## src/rtl/alu_issue_pkg.sv

```systemverilog
// Shared definitions for the ALU decode/issue stage: opcodes, instruction
// field positions, register-file geometry and the operand-select helper.
package alu_issue_pkg;

    localparam int DATA_W   = 16;
    localparam int OP_W     = 4;
    localparam int IMM_W    = 5;
    localparam int RADDR_W  = 3;
    localparam int NUM_REGS = 8;

    localparam logic [OP_W-1:0] OP_ADD = 4'b0000;
    localparam logic [OP_W-1:0] OP_RNG = 4'b1000;
    localparam logic [OP_W-1:0] OP_NOP = 4'b1111;

    localparam int OP_LSB  = 12;
    localparam int RD_LSB  = 9;
    localparam int RS_LSB  = 6;
    localparam int I_BIT   = 5;
    localparam int RT_LSB  = 2;
    localparam int IMM_LSB = 0;

    // One in-flight pipeline slot (X or W).
    typedef struct packed {
        logic               valid;
        logic [RADDR_W-1:0] rd;
    } slot_t;

    // R0 is zero, a result sitting in W beats the (stale) register file.
    function automatic logic [DATA_W-1:0] select_operand(
        input logic [RADDR_W-1:0] addr,
        input slot_t              w,
        input logic [DATA_W-1:0]  fwd_data,
        input logic [DATA_W-1:0]  rf_data
    );
        if (addr == '0)
            return '0;
        if (w.valid && (w.rd == addr))
            return fwd_data;
        return rf_data;
    endfunction

endpackage

```

## src/rtl/regfile8x16.sv

```systemverilog
// 8 x 16-bit register file: two async read ports, one debug read port,
// one synchronous write port; R0 always reads as zero and ignores writes.
module regfile8x16
    import alu_issue_pkg::*;
(
    input  logic               clk,
    input  logic               rst,
    input  logic [RADDR_W-1:0] ra_addr_i,
    input  logic [RADDR_W-1:0] rb_addr_i,
    input  logic [RADDR_W-1:0] dbg_addr_i,
    output logic [DATA_W-1:0]  ra_data_o,
    output logic [DATA_W-1:0]  rb_data_o,
    output logic [DATA_W-1:0]  dbg_data_o,
    input  logic               we_i,
    input  logic [RADDR_W-1:0] wa_i,
    input  logic [DATA_W-1:0]  wd_i
);

    logic [DATA_W-1:0] regs_q [NUM_REGS];

    // NOTE: this is a flop-based file, so the async reset clears every entry;
    // a RAM-style array would instead be left unreset.
    always_ff @(posedge clk or posedge rst) begin
        if (rst) begin
            for (int i = 0; i < NUM_REGS; i++)
                regs_q[i] <= '0;
        end else if (we_i && (wa_i != '0)) begin
            regs_q[wa_i] <= wd_i;
        end
    end

    assign ra_data_o  = (ra_addr_i  == '0) ? '0 : regs_q[ra_addr_i];
    assign rb_data_o  = (rb_addr_i  == '0) ? '0 : regs_q[rb_addr_i];
    assign dbg_data_o = (dbg_addr_i == '0) ? '0 : regs_q[dbg_addr_i];

endmodule

```

## src/rtl/alu_issue.sv

```systemverilog
// Decode and operand-fetch stage feeding a registered one-cycle ALU, with a
// single-entry scoreboard, one-cycle interlock and W-stage result forwarding.
module alu_issue
    import alu_issue_pkg::*;
(
    input  logic               clk,
    input  logic               rst,
    input  logic               instr_valid,
    input  logic [15:0]        instr,
    output logic               instr_ready,
    output logic [OP_W-1:0]    alu_op,
    output logic [DATA_W-1:0]  alu_a,
    output logic [DATA_W-1:0]  alu_b,
    output logic [IMM_W-1:0]   alu_imm,
    input  logic [DATA_W-1:0]  alu_result,
    input  logic               alu_zero,
    input  logic               alu_sign,
    output logic               retire,
    output logic [RADDR_W-1:0] retire_rd,
    output logic               flag_zero,
    output logic               flag_sign,
    input  logic [RADDR_W-1:0] dbg_addr,
    output logic [DATA_W-1:0]  dbg_data
);

    logic [OP_W-1:0]    op;
    logic [RADDR_W-1:0] rd, rs, rt;
    logic               imm_sel;
    logic [IMM_W-1:0]   imm;

    assign op      = instr[OP_LSB  +: OP_W];
    assign rd      = instr[RD_LSB  +: RADDR_W];
    assign rs      = instr[RS_LSB  +: RADDR_W];
    assign imm_sel = instr[I_BIT];
    assign rt      = instr[RT_LSB  +: RADDR_W];
    assign imm     = instr[IMM_LSB +: IMM_W];

    slot_t              x_q, x_d, w_q, w_d;
    logic [OP_W-1:0]    alu_op_q, alu_op_d;
    logic [DATA_W-1:0]  alu_a_q, alu_a_d, alu_b_q, alu_b_d;
    logic [IMM_W-1:0]   alu_imm_q, alu_imm_d;
    logic               retire_q, retire_d;
    logic [RADDR_W-1:0] retire_rd_q, retire_rd_d;
    logic               flag_zero_q, flag_zero_d, flag_sign_q, flag_sign_d;

    logic [DATA_W-1:0]  rf_a, rf_b;
    logic               is_nop, hazard, issue;

    regfile8x16 u_regfile (
        .clk        (clk),
        .rst        (rst),
        .ra_addr_i  (rs),
        .rb_addr_i  (rt),
        .dbg_addr_i (dbg_addr),
        .ra_data_o  (rf_a),
        .rb_data_o  (rf_b),
        .dbg_data_o (dbg_data),
        .we_i       (w_q.valid),
        .wa_i       (w_q.rd),
        .wd_i       (alu_result)
    );

    // Only X can conflict: a W producer is covered by the forward.
    assign is_nop = (op > OP_RNG);
    assign hazard = instr_valid && !is_nop && x_q.valid && (x_q.rd != '0) &&
                    ((rs == x_q.rd) || (!imm_sel && (rt == x_q.rd)));
    assign instr_ready = !rst && !hazard;
    assign issue       = instr_valid && instr_ready;

    // NOTE: every variable gets a default before any branch, so no path can
    // leave one unassigned and infer a latch.
    always_comb begin
        alu_op_d    = OP_NOP;
        alu_a_d     = '0;
        alu_b_d     = '0;
        alu_imm_d   = '0;
        x_d         = '0;
        w_d         = x_q;
        retire_d    = w_q.valid;
        retire_rd_d = retire_rd_q;
        flag_zero_d = flag_zero_q;
        flag_sign_d = flag_sign_q;

        if (issue && !is_nop) begin
            alu_op_d  = op;
            alu_a_d   = select_operand(rs, w_q, alu_result, rf_a);
            alu_b_d   = imm_sel ? '0 : select_operand(rt, w_q, alu_result, rf_b);
            alu_imm_d = imm_sel ? imm : '0;
            x_d       = '{valid: 1'b1, rd: rd};
        end

        if (w_q.valid) begin
            retire_rd_d = w_q.rd;
            flag_zero_d = alu_zero;
            flag_sign_d = alu_sign;
        end
    end

    // NOTE: state is updated with non-blocking assignments so every register
    // samples pre-edge values regardless of statement order.
    always_ff @(posedge clk or posedge rst) begin
        if (rst) begin
            x_q         <= '0;
            w_q         <= '0;
            alu_op_q    <= OP_NOP;
            alu_a_q     <= '0;
            alu_b_q     <= '0;
            alu_imm_q   <= '0;
            retire_q    <= 1'b0;
            retire_rd_q <= '0;
            flag_zero_q <= 1'b0;
            flag_sign_q <= 1'b0;
        end else begin
            x_q         <= x_d;
            w_q         <= w_d;
            alu_op_q    <= alu_op_d;
            alu_a_q     <= alu_a_d;
            alu_b_q     <= alu_b_d;
            alu_imm_q   <= alu_imm_d;
            retire_q    <= retire_d;
            retire_rd_q <= retire_rd_d;
            flag_zero_q <= flag_zero_d;
            flag_sign_q <= flag_sign_d;
        end
    end

    assign alu_op    = alu_op_q;
    assign alu_a     = alu_a_q;
    assign alu_b     = alu_b_q;
    assign alu_imm   = alu_imm_q;
    assign retire    = retire_q;
    assign retire_rd = retire_rd_q;
    assign flag_zero = flag_zero_q;
    assign flag_sign = flag_sign_q;

endmodule

```

## config.mk

```make
export PLATFORM = ihp-sg13g2
export DESIGN_NAME = alu_issue
export DESIGN_NICKNAME = d
export VERILOG_FILES = /design/src/rtl/alu_issue_pkg.sv /design/src/rtl/regfile8x16.sv /design/src/rtl/alu_issue.sv
export SDC_FILE = /design/constraint.sdc
export NUM_CORES = 1
export LEC_CHECK = 0
export BUFFER_PORTS_ARGS = -buffer_cell sg13g2_buf_2
export CORE_UTILIZATION = 46
export CTS_CLUSTER_DIAMETER = 100
export DETAILED_ROUTE_END_ITERATION = 6
export MAX_ROUTING_LAYER = Metal4
export PLACE_DENSITY = 0.66
export SLEW_MARGIN = 5
export SYNTH_ARGS = -nofsm -noshare
export SYNTH_HDL_FRONTEND = slang
export SYNTH_SLANG_ARGS = --single-unit
```

## constraint.sdc

```tcl
create_clock -name clk -period 3.58 [get_ports clk]
set_input_delay 0 -clock clk [delete_from_list [all_inputs] [get_ports clk]]
set_output_delay 0 -clock clk [all_outputs]
set_load 0.05 [all_outputs]
```

==> results of run 1 <==
==> metal layers <==
metal | up-vias | track usage (%) | share of wire, %
Metal5 | - | - | 0
Metal4 | 0 | 0.138 | 4.3
Metal3 | 236 | 15.2 | 43
Metal2 | 3617 | 25.2 | 52
Metal1 | 3633 | - | -
==> worst max-delay path by stage <==
| stage | from | endpoint | slack, ns | cells past startpoint |
|---|---|---|---|---|
| finish | w_d[0] | alu_a[4] | 1.69 | 7 |
| global route | w_d[0] | alu_a[2] | 1.62 | 7 |
| CTS | retire_d | u_regfile.regs_q[80] | 1.74 | 5 |
| floorplan | rst | alu_imm[2] | 0.44 | 4 |
| global placement | w_q[1] | u_regfile.regs_q[73] | 1.77 | 4 |
| detailed placement | w_d[0] | alu_a[4] | 1.75 | 7 |
==> per-stage QoR <==
stage               instances  hold WS [ns]  worst slack, ns  power (mW)  cell area (um^2)
finish                   1056        0.0344             1.69        5.26             20300
global route             1056        0.0319             1.62        5.40             20300
CTS                      1056      0.000766             1.74        5.26             20300
detailed placement        966         0.137             1.75        3.30             18200
global placement          966         0.128             1.77        3.29             18200
floorplan                 837        0.0587            0.440        3.18             17600
==> state kept, by name, summed over array words and instances (netlist names) <==
name and cells:
w_d 4, alu_op 4, retire 1, alu_imm 5
retire_d 1, flag_sign 1, alu_a 16, alu_b 16
flag_zero 1, u_regfile.regs_q 112, retire_rd 3, w_q 3
==> cells in the final DEF (no fill, tap or decap) <==
cell type      count
a21o_1             1
a21oi_1           16
a21oi_2            1
a221oi_1          18
a22oi_1           31
and2_1             2
and3_1             1
and4_1            32
buf_1            127
buf_16            16
buf_2            103
buf_4              1
buf_8             33
dfrbpq_1         167
dlygate4sd3_1     34
inv_1             37
mux2_1           220
mux4_1            18
nand2_1           43
nand2b_1           1
nand2b_2           1
nand3_1           18
nand3b_1          15
nand4_1            4
nor2_1            32
nor2b_1           10
nor3_1            18
nor3_2             1
nor4_1            17
nor4_2            13
o21ai_1            8
or2_1              1
or3_1              2
or4_1              1
or4_2              1
xnor2_1            9
xor2_1             3
==> layout make-up <==
| type | instances | area share [%] |
|---|---|---|
| clock buffers | 49 | 7.42 |
| clock inverters | 7 | 0.188 |
| inverters | 30 | 0.806 |
| multi-input cells | 538 | 39.3 |
| flip-flops and latches | 167 | 40.4 |
| repair buffers | 265 | 12.0 |
==> power groups by stage <==
stage          clock network, mW  logic (mW)  registers (mW)
4_1_cts                     1.95       0.534            2.77
2_1_floorplan                  0       0.386            2.80
5_1_grt                     2.04       0.574            2.78
3_5_place_dp                   0       0.509            2.79
3_3_place_gp                   0       0.506            2.79
6_report                    1.95       0.536            2.77
==> kinds of logic (layout without fill, tap and decap cells) <==
group	Yosys count	count (layout)	share of synthesized area, %
AO/OA/AOI/OAI	75	75	4.79
AND/OR/NAND/NOR	213	213	12.9
multiplexers	238	238	26.6
flip-flops	167	167	46.5
XOR/XNOR	12	12	0.990
buffers and inverters	132	351	8.31
==> worst reg2reg max path: cells and delay by family (launching register included) <==
kind | cells | stage delay, ns
AO/OA/AOI/OAI | 1 | 0.17
XOR/XNOR | 1 | 0.11
buffers and inverters | 3 | 0.88
flip-flops | 1 | 0.21
AND/OR/NAND/NOR | 2 | 0.39
==> results.txt, run 1 <==
cts hold-fix bufs - 34
initial drt markers - 464
H-Tree Depth - 5
Final Critical Period - 1.89 ns
RD Place Congestion - 0.595
multi-input logic area - 0.00796 mm^2
Routed wire per std cell - 38.1 um
routed length on Metal3 - 17.4 mm
DIE AREA - 0.0532 mm^2
Data required, critical path - 3.81 ns
switching share of power - 18.6%
Num CTS Buffers - 49
initial antenna violation count - 0
post-route antenna net violation count - 0
Most common cell on crit path - buf_1
Final #Nets - 1091
area of the mapped netlist - 0.0176 mm^2
Internal Pwr Total - 4.28 mW
Routed Wire Length - 40.2 mm
n_taps - 0
Power Density - 259 mW/mm^2
half-perimeter wire length after detailed placement - 29.3 mm
filler instances - 1953
max cap viols - 0
crit path cell chain - xor2_1, or4_2, a21oi_2, buf_1, buf_1, buf_1, nor4_1
TritonCTS clock tree - done
most common cell in the netlist - mux2_1
Crit-path slowest cell - buf_1
Initial Util - 46.7%
hold path depth - 4
fin util - 53.8%
WL Metal2 - 21.1 mm
Worst Path Buf+Inv - 3
cell family with most CP delay - buffers and inverters
Synth Instances - 837
share of cells above drive strength 1 - 16.1%
CP Launch Type - register
vias in the first global route - 7786
row count - 51
IO buf count - 103
All-Layer GR Usage - 13.7%
Synthesized Nets - 877
area leader, netlist - dfrbpq_1
LEAKAGE - 1240 nW
Crit. End Element - register
Reg2Reg Setup Slack - 1.69 ns
Metal4 wire length - 1.72 mm
Max-slew headroom - 67.9%
Num Clock Sinks - 167
clk buf depth - 3
status - complete, but fails checks
worst slew pin tran - 0.804 ns
Fmax - 530 MHz
mean area per synthesized cell - 21.0 um^2
TNS Setup - 0 ns
Tcrit/Tclk final - 52.7%
top cell type's share of synthesized area - 46.5%
clock-pin transition on the worst setup and hold timing paths - 0.03 ns
Final Hold Viols - 0
worst r2r src - w_d[0]
postcts setup bufs - 0
failing checks - fanout limit
Ys Warns - 1
Chip Height - 231 um
Clk Latency, worst-skew pair - 0.37 ns
Worst Skew - 0.00550 ns
HP Start - instr[3]
Logic pwr share - 10.2%
vias - 7486
Setup violations, final - 0
first-pass GRT wire length - 60.2 mm
CP Data Arrival Time - 2.12 ns
CORE AREA - 0.0377 mm^2
grt total ovfl - 0
Setup Crit Path Kind - reg -> reg
worst vdd rail ir drop - 3.82 mV
vias per inst - 7.09
FF-to-FF path depth - 7
largest net degree at the start of global routing - 17
I/O pins - 104
Reg-to-Reg End - alu_a[4]
RSZ-0062 raised after global routing - false
number of synthesized register bits - 167
Clock power frac - 37.1%
ranking of synthesized cells by area - dfrbpq_1 (46%), mux2_1 (23%), mux4_1 (3.9%)
antenna fix cells - 0
main flop type after synthesis - dfrbpq_1
Net Switching - 0.975 mW
sequential share of power - 52.7%
Root Driver - buf_8
DRT Pass-1 Iters - 4
synth cell count leaders - mux2_1 (220), dfrbpq_1 (167), nand2_1 (43)
Hold Crit Endpoint - alu_imm[3]
register area - 0.00818 mm^2
max-fanout violation count - 1
crit path max fanout - 8
Hold Path Class - in -> reg
DR DRC count - 0
Max Transition Viols Final - 0
distinct cell type count after synthesis - 36
DIE WIDTH - 231 um
max incr delay on CP - 0.30 ns
sequential area share after synthesis - 46.5%
post_cts resized - 0
P&R area growth vs syn - 15.2%
Note: power is estimated with default switching activity, not from simulation.
==> inputs of run 2 (changes only) <==
ABC_AREA = 1   (was default)
PLACE_DENSITY = 0.68   (was 0.66)
clock period = 1.5 ns   (was 3.58 ns; I/O delays follow)
==> run 2 against run 1 <==
  * Setup slack got worse by 1.5 ns
  * Die area is 4.3% higher
  * Wire length increased by 11%
  * Highest routed layer unchanged
  * The run still ends with fanout limit unresolved
  * Via count grew 32%
  * Cell count grew 53%
  * Critical path depth rose by 2
  * Non-clock buffer count grew 44
  * Largest power group unchanged
  * Critical endpoint is now alu_imm[4]
  * Sequential power up 130%
  * Flip-flop and latch count is the same
  * Area after synthesis grew 5.0%
  * Count of clock-buffer cells in the layout stayed put
  * Register-to-register slack lost 1.5 ns
==> results.txt, run 2 <==
vias - 9908
Largest Register - u_regfile.regs_q
Initial Util - 47.0%
sequential area share after synthesis - 44.3%
fin util - 54.6%
Num Clock Sinks - 167
main flop type after synthesis - dfrbpq_1
Max Transition Viols Final - 0
CP Data Arrival Time - 1.59 ns
xor/xnor share of the synthesized area - 0.628%
Routed Wire Length - 44.5 mm
Reg-to-Reg End - alu_imm[4]
max reg flops - 112
Setup Crit Path Kind - reg -> reg
Final Instance Area - 0.0215 mm^2
Synthesized Nets - 1383
switching share of power - 21.5%
area post-placement - 0.0194 mm^2
Worst Skew - 0.0185 ns
LEAKAGE - 1250 nW
Chip Height - 235 um
main combinational cell family by area after synthesis - simple AND/OR/NAND/NOR gates
Compound-Gate Fraction of Synth Area - 12.8%
clock-pin transition on the worst setup and hold timing paths - 0.03 ns
Data required, critical path - 1.76 ns
area leader, netlist - dfrbpq_1
CP Launch Type - register
synth cell count leaders - nand2_1 (399), nand3_1 (180), dfrbpq_1 (167)
Routed wire per std cell - 27.6 um
FF-to-FF path depth - 9
Root Driver - buf_8
area of the mapped netlist - 0.0185 mm^2
WL Metal2 - 20.4 mm
Power Density - 593 mW/mm^2
Metal4 wire length - 1.50 mm
fin worst setup slack - 0.172 ns
placed insts - 1520
Tot Pwr - 12.7 mW
most common cell in the netlist - nand2_1
half-perimeter wire length after detailed placement - 35.4 mm
Tcrit/Tclk final - 88.5%
Crit. End Element - register
routed length on Metal3 - 22.6 mm
Net Switching - 2.74 mW
Max-slew headroom - 86.9%
share of cells above drive strength 1 - 14.3%
TritonCTS clock tree - done
hold path depth - 5
H-Tree Depth - 5
Final Critical Period - 1.33 ns
Internal Pwr Total - 9.99 mW
distinct cell type count after synthesis - 31
Logic pwr share - 11.9%
top cell type's share of synthesized area - 44.3%
DR DRC count - 0
crit path max fanout - 7
grt total ovfl - 0
P&R area growth vs syn - 16.1%
clk buf depth - 3
worst vdd rail ir drop - 25.2 mV
Reg2Reg Setup Slack - 0.17 ns
All-Layer GR Usage - 14.7%
Final #Nets - 1646
max cap viols - 0
Final Hold Viols - 0
row count - 52
vias per inst - 6.15
Num CTS Buffers - 49
RSZ-0062 raised after global routing - false
DRT Pass-1 Iters - 7
max-fanout violation count - 1
ranking of synthesized cells by area - dfrbpq_1 (44%), nand2_1 (16%), nand3_1 (8.8%)
Synth Instances - 1343
Min Hold Slack - 0.0745 ns
mean area per synthesized cell - 13.8 um^2
RD Place Congestion - 0.638
filler instances - 2243
Setup violations, final - 0
number of synthesized register bits - 167
DIE WIDTH - 235 um
mux cell area share after synthesis - 0.196%
Clk Latency, worst-skew pair - 0.39 ns
n_taps - 0
antenna fix cells - 0
largest net degree at the start of global routing - 17
simple-gate share of the synthesized area - 30.0%
post-route antenna net violation count - 0
Hold Path Class - in -> reg
Hold Crit Endpoint - alu_a[2]
DP Worst Slack - 0.149 ns
status - complete, but fails checks
Fmax - 753 MHz
sequential share of power - 51.1%
commonest non-fill, non-tap cell in the layout - nand2_1
most frequent cells in the layout - nand2_1 (399), nand3_1 (180), dfrbpq_1 (167)
initial drt markers - 809
Clock power frac - 37.0%
first-pass GRT wire length - 68.0 mm
I/O pins - 104
HP Start - instr[7]
initial antenna violation count - 0
vias in the first global route - 9915
post-route insts no fill - 1611
DIE AREA - 0.0555 mm^2
worst r2r src - w_d[1]
worst slew pin tran - 0.328 ns
Ys Warns - 1
failing checks - fanout limit
IO buf count - 103
TNS Setup - 0 ns
CORE AREA - 0.0393 mm^2
-- run 2: cell count changes after synthesis, sizes merged, moves of 30 or more --
cell and change:
nand2 +371, mux2 -218, nand3 +162, o21ai +137, inv +109, a21oi +37
and4 -32, nor4 -30
-- run 2: area by class of cell --
cell class	instances	area, um^2	area share (%)
clock buffers	49	1500	7.01
clock inverters	7	38.1	0.177
inverters	139	847	3.95
multi-input cells	940	8070	37.6
flip-flops and latches	167	8180	38.1
repair buffers	309	2830	13.2
-- run 2: worst max path at each step --
stage	startpoint	end	cells after the start
4_1_cts	w_d[1]	alu_imm[4]	8
5_1_grt	retire_d	u_regfile.regs_q[92]	6
3_3_place_gp	instr[4]	alu_b[10]	10
6_report	w_d[1]	alu_imm[4]	9
2_1_floorplan	rst	alu_a[10]	5
3_5_place_dp	instr[4]	alu_b[10]	10
-- run 2: repair_timing --
action | 4_1_cts | 5_1_grt
hold buffers | 34 | 0
gates resized for setup | 0 | 0
hold endpoints to repair | 165 | 0
endpoints found under the setup margin | 0 | 3
setup buffers | 0 | 1
-- run 2: cells by family (layout without fill, tap and decap cells) --
group	after synthesis	in the layout
compound gates	248	248
xor+xnor	8	8
buf+inv	236	504
flops	167	167
mux	2	2
simple gates	682	682
-- run 2: per-layer routing --
metal	share of wire [%]	global-route usage, %	up-vias
Metal1	-	-	5007
Metal5	0	-	-
Metal3	51	19.4	287
Metal4	3.4	0.0549	0
Metal2	46	23.3	4614
-- run 2: critical path, cell delays in order, from the launching register on --
cell	delay (ns)
dfrbpq_1	0.24
xor2_1	0.13
nor2_1	0.04
nand2_1	0.05
nand2_2	0.05
nand2_2	0.05
nand3_1	0.08
buf_4	0.11
nor3_1	0.08
dlygate4sd3_1	0.39
-- run 2: power groups by stage --
stage	Combinational, mW	Sequential [mW]	Clock [mW]
3_3_place_gp	1.41	6.53	0
3_5_place_dp	1.43	6.54	0
2_1_floorplan	1.02	6.51	0
5_1_grt	1.66	6.53	4.92
6_report	1.52	6.50	4.71
4_1_cts	1.49	6.49	4.72
==> inputs of run 3 (changes only) <==
SYNTH_HIERARCHICAL = 1   (was default)
==> run 3 against run 2 <==
  * The flow still finishes with violations (fanout limit)
  * Hold slack improved by 0.013 ns
  * Register-to-register slack got worse by 0.06 ns
  * Sequential power rose by 0.8%
  * Clock power barely moved
  * First-iteration DRC count rose by 7.0%
  * Maximum frequency fell by 4.4%
  * Sequential share of layout area fell by 3.4 points
  * Critical path depth did not move
  * Setup slack got worse by 0.061 ns
  * Wire length rose by 19%
  * Count of clock-buffer cells in the layout did not move
  * Critical endpoint is now alu_op[0]
==> results.txt, run 3 <==
Reg2Reg Setup Slack - 0.11 ns
most frequent cells in the layout - nand2_1 (719), dfrbpq_1 (167), buf_1 (156)
Clk Latency, worst-skew pair - 0.38 ns
Internal Pwr Total - 10.0 mW
DR DRC count - 0
FF-to-FF path depth - 9
crit path max fanout - 4
fin worst setup slack - 0.111 ns
number of synthesized register bits - 167
synth cell count leaders - nand2_1 (719), dfrbpq_1 (167), o21ai_1 (144)
DIE AREA - 0.0605 mm^2
post-route antenna net violation count - 0
Final Critical Period - 1.39 ns
Num Clock Sinks - 167
HP Start - instr[7]
Worst Skew - 0.00752 ns
RSZ-0062 raised after global routing - false
Initial Util - 46.7%
Root Driver - buf_8
Power Density - 549 mW/mm^2
Logic pwr share - 13.0%
max cap viols - 0
DP Worst Slack - 0.0623 ns
status - complete, but fails checks
All-Layer GR Usage - 16.1%
worst slew pin tran - 0.351 ns
Synth Instances - 1591
Final Hold Viols - 0
Num CTS Buffers - 49
grt total ovfl - 0
initial drt markers - 866
Crit. End Element - register
most common cell in the netlist - nand2_1
initial antenna violation count - 0
commonest non-fill, non-tap cell in the layout - nand2_1
RD Place Congestion - 0.671
clock-pin transition on the worst setup and hold timing paths - 0.03 ns
first-pass GRT wire length - 80.5 mm
worst vdd rail ir drop - 96.9 mV
Fmax - 720 MHz
sequential area share after synthesis - 39.9%
max reg flops - 112
placed insts - 1787
area of the mapped netlist - 0.0205 mm^2
grt Metal2 use - 28.3%
main flop type after synthesis - dfrbpq_1
Ys Warns - 4
vias in the first global route - 11000
routed length on Metal3 - 24.0 mm
GR Layer Usage Metal4 - 0.847%
TritonCTS clock tree - done
hold path depth - 6
vias per inst - 6.07
antenna fix cells - 0
P&R area growth vs syn - 15.1%
half-perimeter wire length after detailed placement - 40.3 mm
CP Data Arrival Time - 1.64 ns
Data required, critical path - 1.75 ns
IO buf count - 103
LEAKAGE - 1400 nW
Metal4 wire length - 3.67 mm
Setup Crit Path Kind - reg -> reg
mean area per synthesized cell - 12.9 um^2
area post-placement - 0.0215 mm^2
Final #Nets - 1912
CORE AREA - 0.0438 mm^2
failing checks - fanout limit
share of cells above drive strength 1 - 17.3%
Min Hold Slack - 0.0870 ns
row count - 55
Routed wire per std cell - 28.3 um
Hold Crit Endpoint - alu_a[12]
H-Tree Depth - 5
TNS Setup - 0 ns
DRT Pass-1 Iters - 5
I/O pins - 104
postcts setup bufs - 0
Max Transition Viols Final - 0
Reg-to-Reg End - alu_op[0]
Chip Height - 246 um
Largest Register - u_regfile/regs_q
Synthesized Nets - 1631
Setup violations, final - 0
max-fanout violation count - 1
Hold Path Class - in -> reg
Net Switching - 2.92 mW
vias - 11400
sequential share of power - 50.6%
top cell type's share of synthesized area - 39.9%
largest net degree at the start of global routing - 17
CP Launch Type - register
Routed Wire Length - 53.2 mm
Final Instance Area - 0.0236 mm^2
Clock power frac - 36.5%
worst r2r src - w_d[2]
grt Metal3 use - 18.5%
Tcrit/Tclk final - 92.6%
clk buf depth - 3
global routing's busiest layer - Metal2
Max-slew headroom - 86.0%
post-route insts no fill - 1877
area leader, netlist - dfrbpq_1
ranking of synthesized cells by area - dfrbpq_1 (40%), nand2_1 (25%), o21ai_1 (6.4%)
switching share of power - 22.5%
WL Metal2 - 25.6 mm
n_taps - 0
distinct cell type count after synthesis - 27
DIE WIDTH - 246 um
run 3: cell count changes after synthesis, moves of 14 or more:
cell / change
nand2_2: +65
a21oi_1: -49
nor2b_2: -14
nor3_2: +32
a21o_1: -16
inv_1: -65
nor2b_1: +81
nor2_1: +86
nand2_1: +320
nand3_1: -175
nand2b_1: +14
a22oi_1: -33
run 3: routing by layer:
layer | share of wire (%) | up-vias
Metal5 | 0 | -
Metal4 | 6.9 | 0
Metal3 | 45 | 463
Metal2 | 48 | 5327
Metal1 | - | 5598
run 3: critical path, stage by stage (launching register included):
cell and delay, ns:
dfrbpq_1 0.22, xor2_1 0.16, nor2_1 0.08, nand2_1 0.05, nand2_2 0.05, nand2_2 0.03, nand3_1 0.11, buf_1 0.15
nor2_2 0.06, dlygate4sd3_1 0.37
run 3: final cells by class:
class,instances,area (um^2)
clock buffers,49,1500
clock inverters,7,38.1
fillers,2598,20200
inverters,72,461
multi-input cells,1258,10400
flip-flops and latches,167,8180
repair buffers,324,2940
run 3: how the worst max path moves through the flow:
stage,from,endpoint
after floorplan,rst,u_regfile/regs_q[0]
after global placement,w_q[2],alu_b[15]
after detailed placement,w_q[2],alu_b[15]
after CTS,w_q[2],alu_b[15]
after global routing,w_d[2],alu_op[0]
final,w_d[2],alu_op[0]
run 3: timing repair:
action,CTS,global route
resized for setup,0,3
hold buffers,34,0
setup endpoints to repair,0,2
endpoints found under the hold margin,141,0
run 3: per-stage QoR:
stage          util [%]  total power [mW]
3_5_place_dp       49.0              8.17
4_1_cts            53.8              12.9
3_3_place_gp       49.0              8.14
6_report           53.8              12.9
5_1_grt            53.8              13.4
2_1_floorplan         -              7.65
run 3: logic make-up (layout without fill, tap and decap cells):
| logic type | after synthesis | in the layout | synth area share, % |
|---|---|---|---|
| mux | 3 | 3 | 0.266 |
| buf+inv | 166 | 452 | 9.08 |
| flops | 167 | 167 | 39.9 |
| simple gates | 1093 | 1093 | 43.2 |
| compound gates | 153 | 153 | 6.88 |
| xor+xnor | 9 | 9 | 0.638 |
run 3: power by group through the flow:
stage	Combinational (mW)	Sequential [mW]	Clock [mW]
finish	1.68	6.55	4.72
global route	1.85	6.58	4.94
CTS	1.66	6.54	4.72
detailed placement	1.59	6.58	0
global placement	1.56	6.58	0
floorplan	1.11	6.54	0
